===== config.mk =====
export PLATFORM = ihp-sg13g2
export DESIGN_NAME = down_count_monitor
export DESIGN_NICKNAME = d
export VERILOG_FILES = /design/src/rtl/down_count_monitor_pkg.sv /design/src/rtl/evt_hold_reg.sv /design/src/rtl/down_count_monitor.sv
export SDC_FILE = /design/constraint.sdc
export NUM_CORES = 1
export LEC_CHECK = 0
export ABC_AREA = 1
export BUFFER_PORTS_ARGS = -buffer_cell sg13g2_buf_2
export CORE_UTILIZATION = 35
export CTS_CLUSTER_DIAMETER = 80
export DETAILED_ROUTE_END_ITERATION = 16
export GPL_ROUTABILITY_DRIVEN = 0
export PLACE_DENSITY_LB_ADDON = 0.3
export SKIP_CTS_REPAIR_TIMING = 1
export SLEW_MARGIN = 40
export SYNTH_ARGS = -nofsm -noshare
export SYNTH_HDL_FRONTEND = slang
export SYNTH_SLANG_ARGS = --single-unit

===== constraint.sdc =====
create_clock -name clk -period 1.5 [get_ports clk]
set_input_delay 0.225 -clock clk [delete_from_list [all_inputs] [get_ports clk]]
set_output_delay 0.225 -clock clk [all_outputs]
set_load 0.05 [all_outputs]

===== src/rtl/down_count_monitor_pkg.sv =====
// Shared definitions for the down-counter monitor: FSM states and default widths.
package down_count_monitor_pkg;

  typedef enum logic [1:0] {
    INIT  = 2'd0,
    TRACK = 2'd1,
    FAULT = 2'd2
  } state_t;

  localparam int CNT_W_DEF  = 4;
  localparam int WRAP_W_DEF = 8;

endpackage


===== src/rtl/evt_hold_reg.sv =====
// Single-entry valid/ready holding register; a load arriving while full is
// reported on overflow and the held value is kept.
module evt_hold_reg #(
  parameter int WRAP_W = 8
) (
  input  logic              clk,
  input  logic              reset,
  input  logic              load,
  input  logic [WRAP_W-1:0] load_data,
  input  logic              ready,
  output logic              valid,
  output logic [WRAP_W-1:0] data,
  output logic              overflow
);

  logic xfer;

  assign xfer     = valid && ready;
  assign overflow = load && valid && !ready;

  always_ff @(posedge clk) begin
    if (!reset) begin
      valid <= 1'b0;
      data  <= '0;
    end else if (load && (!valid || xfer)) begin
      valid <= 1'b1;
      data  <= load_data;
    end else if (xfer) begin
      valid <= 1'b0;
    end
  end

endmodule


===== src/rtl/down_count_monitor.sv =====
// Watches a free-running down counter: counts underflow wraps, flags restarts
// and sequence errors, and offers each wrap as an event to a downstream consumer.
module down_count_monitor
  import down_count_monitor_pkg::*;
#(
  parameter int CNT_W  = CNT_W_DEF,
  parameter int WRAP_W = WRAP_W_DEF
) (
  input  logic              clk,
  input  logic              reset,
  input  logic [CNT_W-1:0]  cnt_q,
  input  logic              clear,
  output logic              wrap_pulse,
  output logic              restart_pulse,
  output logic [WRAP_W-1:0] wrap_cnt,
  output logic              err,
  output logic              evt_valid,
  input  logic              evt_ready,
  output logic [WRAP_W-1:0] evt_data,
  output logic              evt_drop
);

  localparam logic [CNT_W-1:0] ONES = '1;

  state_t            state, nxt_state;
  logic [CNT_W-1:0]  prev, nxt_prev;
  logic              wrap_evt, restart_evt, err_set, overflow;
  logic [WRAP_W-1:0] wrap_cnt_inc;

  function automatic logic [WRAP_W-1:0] sat_inc(input logic [WRAP_W-1:0] v);
    return (&v) ? v : v + 1'b1;
  endfunction

  assign wrap_cnt_inc = sat_inc(wrap_cnt);

  always_comb begin
    nxt_state   = state;
    nxt_prev    = prev;
    wrap_evt    = 1'b0;
    restart_evt = 1'b0;
    err_set     = 1'b0;
    if (clear) begin
      nxt_state = INIT;
    end else begin
      case (state)
        INIT: begin
          nxt_prev  = cnt_q;
          nxt_state = TRACK;
        end
        TRACK: begin
          // prev == 0 is excluded from the normal step so the all-ones
          // successor of zero is classified as a wrap.
          if (prev != '0 && cnt_q == prev - 1'b1) begin
            nxt_prev = cnt_q;
          end else if (cnt_q == ONES) begin
            nxt_prev    = cnt_q;
            wrap_evt    = (prev == '0);
            restart_evt = (prev != '0);
          end else begin
            err_set   = 1'b1;
            nxt_state = FAULT;
          end
        end
        default: nxt_state = FAULT;
      endcase
    end
  end

  always_ff @(posedge clk) begin
    if (!reset) begin
      state         <= INIT;
      prev          <= '0;
      wrap_cnt      <= '0;
      err           <= 1'b0;
      evt_drop      <= 1'b0;
      wrap_pulse    <= 1'b0;
      restart_pulse <= 1'b0;
    end else begin
      state         <= nxt_state;
      prev          <= nxt_prev;
      wrap_pulse    <= wrap_evt;
      restart_pulse <= restart_evt;
      if (clear) begin
        wrap_cnt <= '0;
        err      <= 1'b0;
        evt_drop <= 1'b0;
      end else begin
        if (wrap_evt) wrap_cnt <= wrap_cnt_inc;
        if (err_set) err <= 1'b1;
        if (overflow) evt_drop <= 1'b1;
      end
    end
  end

  // The event carries the post-increment count, so it is loaded from the
  // same saturating increment that updates wrap_cnt.
  evt_hold_reg #(
    .WRAP_W(WRAP_W)
  ) u_evt_hold (
    .clk      (clk),
    .reset    (reset),
    .load     (wrap_evt),
    .load_data(wrap_cnt_inc),
    .ready    (evt_ready),
    .valid    (evt_valid),
    .data     (evt_data),
    .overflow (overflow)
  );

endmodule


==> metrics <==
post-synthesis cell type count 25; Comb pwr share just over 7%; Synth Flop Type dfrbpq_1; Clk pwr share 20.0%; worst skew pair latency 0.20 ns; CP Buf/Inv Count 1; Final Cell Area 0.00301 mm2; Final HPWL DP 3.41 mm; share of the synthesized area in the top cell type 53.6%; R2R setup slack 0.24 ns; routed length on Metal4 70 um; Hold Path Class primary input to register; Layout area overhead 21.9%; Reg power frac 72.8%; vias in the first global route 1203; Synth top cells by count 29 x nand2_1, 27 x dfrbpq_1, 17 x a21oi_1; Inserted Clock Buffers 5; dpl cell area 0.00293 mm2; Non-Filler Instances 223; largest net degree at the start of global routing 9; Metal3 routed WL approximately 2.0 mm; busiest layer in global routing Metal2; PortBufs 28; Max Cap Viol 0; Initial Utilization 37.2%; Ant. Diodes 0; unrepaired setup endpoints after global routing false; Yosys Warn Count 1; Final Cycle Share 83.8%; Die H about 120 um; worst-case clock skew 0.00445 ns; Top cell by count, worst path nand2_1; clock root buffer buf_4; count leader, synth nand2_1; die area 0.0142 mm2; # H-tree levels 2; Sw Ratio 15.6%; number of synthesized register bits 27; remaining global-route overflow 0; initial antenna violation count 0; Row Count 21; VDD IR max between 2000 and 3000 uV; post-synthesis area per instance 15.6 um2; GR Util Metal2 10.5%; Leakage roughly 0.23 uW; wire length on Metal2 2.09 mm; CTS max path bufs 2; Rel. slew slack 92.6%; final-report setup violation count 0; crit-path cells nor2_2, nand2_1, nor2_1, nor2b_1, nand2_1, nor2_1, nand2_1, nand3_1, buf_1, nand3_1, nand2_1, nor2b_1; I/O pin count 29; highest clock rate 796 MHz; share of layout cells above drive strength 1 18.4%; drt first-iter violations 35; pins over their fanout limit 0; Synth Cell Area 0.00247 mm2; top cells by area, synth dfrbpq_1 54%, nand2_1 8.5%, a21oi_1 6.3%; CP required 1.58 ns; Int Pwr 1150 uW; Net count, final 232; min Tclk post-route 1.26 ns; Total Routing Usage GR between 4 and 5%; TNS Setup 0 ns; Via-to-Cell Ratio about 5.1; global-route wire length before repair 6.71 mm; CTS tree built; routed via count 1131; Detailed Route WL roughly 4.1 mm; pwr dens 454 mW/mm2; Core Box Area 0.00663 mm2; placed cells 217; Worst Path Max Fanout 5; switching pwr 214 uW; Worst path top cell family by delay simple AND/OR/NAND/NOR gates; crit start category register; post-synth top area cell dfrbpq_1; Final Max Tran Viols 0; crit path kind register to register; die width 119 um; drt pass-1 iters 4; Least-Margin Pin Slew 0.186 ns; Wirelength per Cell 18.6 um; Routed Antenna Nets 0; slowest stage delay, CP approximately 0.23 ns; TAP cells 0; Worst Path Arrival 1.33 ns; DRC 0; Hold Fails Final Rpt 0; Power, Total 1370 uW; Worst path slowest cell dfrbpq_1; status finished, final reports clean; Seq/Total Area, Yosys 53.6%; Metal4 Resource Use GR 0%; Worst-path clk slew around 0.05 ns; cell count after synthesis 158; crit end category register; clk sinks 27; Metal3 usage 7.24%
==> final cells by class <==
cell class                      count  area, um2
Inverter                           15       83.5
Fill cell                         429       3620
Clock buffer                        5       72.6
Clock inverter                      1       5.44
Tie cell                           27        196
Multi-Input combinational cell    112       1010
Timing Repair Buffer               36        314
Sequential cell                    27       1320
==> registers in the layout (all words and copies together), names as in the netlist <==
name	cells
u_evt_hold.data	8
wrap_pulse	1
err	1
evt_drop	1
wrap_cnt	8
u_evt_hold.valid	1
state	2
prev	4
restart_pulse	1
==> layer usage <==
metal	part of all wire, %	up-vias
Metal1	-	641
Metal2	50	479
Metal3	48	11
Metal4	1.7	0
Metal5	0	-
==> worst reg2reg max path: stages, from the launching register on <==
cell and delay, ns:
dfrbpq_1 0.23, nor2_2 0.10, nand2_1 0.10, nor2_1 0.11
nor2b_1 0.05, nand2_1 0.04, nor2_1 0.03, nand2_1 0.04
nand3_1 0.17, buf_1 0.13, nand3_1 0.04, nand2_1 0.05
nor2b_1 0.05
==> cell families (layout without fill, tap and decap cells) <==
kind of cell	count (synthesis)	count (layout)	share of synthesized area [%]
DFF	27	27	53.6
and+or+nand+nor	70	70	23.5
AOI/OAI and AO/OA	35	35	13.5
other	1	27	0.294
xor gates and xnor gates	7	7	4.12
buffers and inverters	18	57	5.00
==> placed cells by master, fill, tap and decap left out, types with 2 or more instances in the layout <==
cell type	synthesis	layout
xor2_1	2	2
nor2b_2	2	2
or2_1	2	2
xnor2_1	5	5
nor2b_1	10	10
dfrbpq_1	27	27
a22oi_1	4	4
a21oi_1	17	17
buf_2	1	29
o21ai_1	12	12
nor2_2	3	3
buf_4	0	5
a21o_1	2	2
inv_1	14	15
nor2_1	10	10
buf_1	1	7
nand2_1	29	29
tiehi	1	27
nand3_1	9	9
==> per-stage QoR <==
| step | setup WS (ns) | utilization (%) | hold slack (ns) |
|---|---|---|---|
| after floorplan | 0.211 | - | 0.310 |
| after global placement | 0.204 | 44.2 | 0.275 |
| after detailed placement | 0.185 | 44.2 | 0.275 |
| after CTS | 0.226 | 45.4 | 0.212 |
| after global routing | 0.0660 | 45.4 | 0.217 |
| final | 0.243 | 45.4 | 0.218 |
==> power groups by stage <==
stage	registers (uW)	logic, uW	clock network, uW
2_1_floorplan	1010	69.6	0
3_3_place_gp	1010	97.1	0
3_5_place_dp	1010	96.9	0
4_1_cts	994	97.3	286
5_1_grt	994	112	315
6_report	995	97.4	274
==> final timing paths <==
path / depth (start not counted) / start / endpoint
setup / recovery: 12 / prev[1] / prev[3]
hold / removal: 3 / reset / u_evt_hold.data[2]
setup reg to reg: 12 / prev[1] / prev[3]
hold reg to reg: 2 / evt_drop / evt_drop
(Power assumes the default switching activity.)
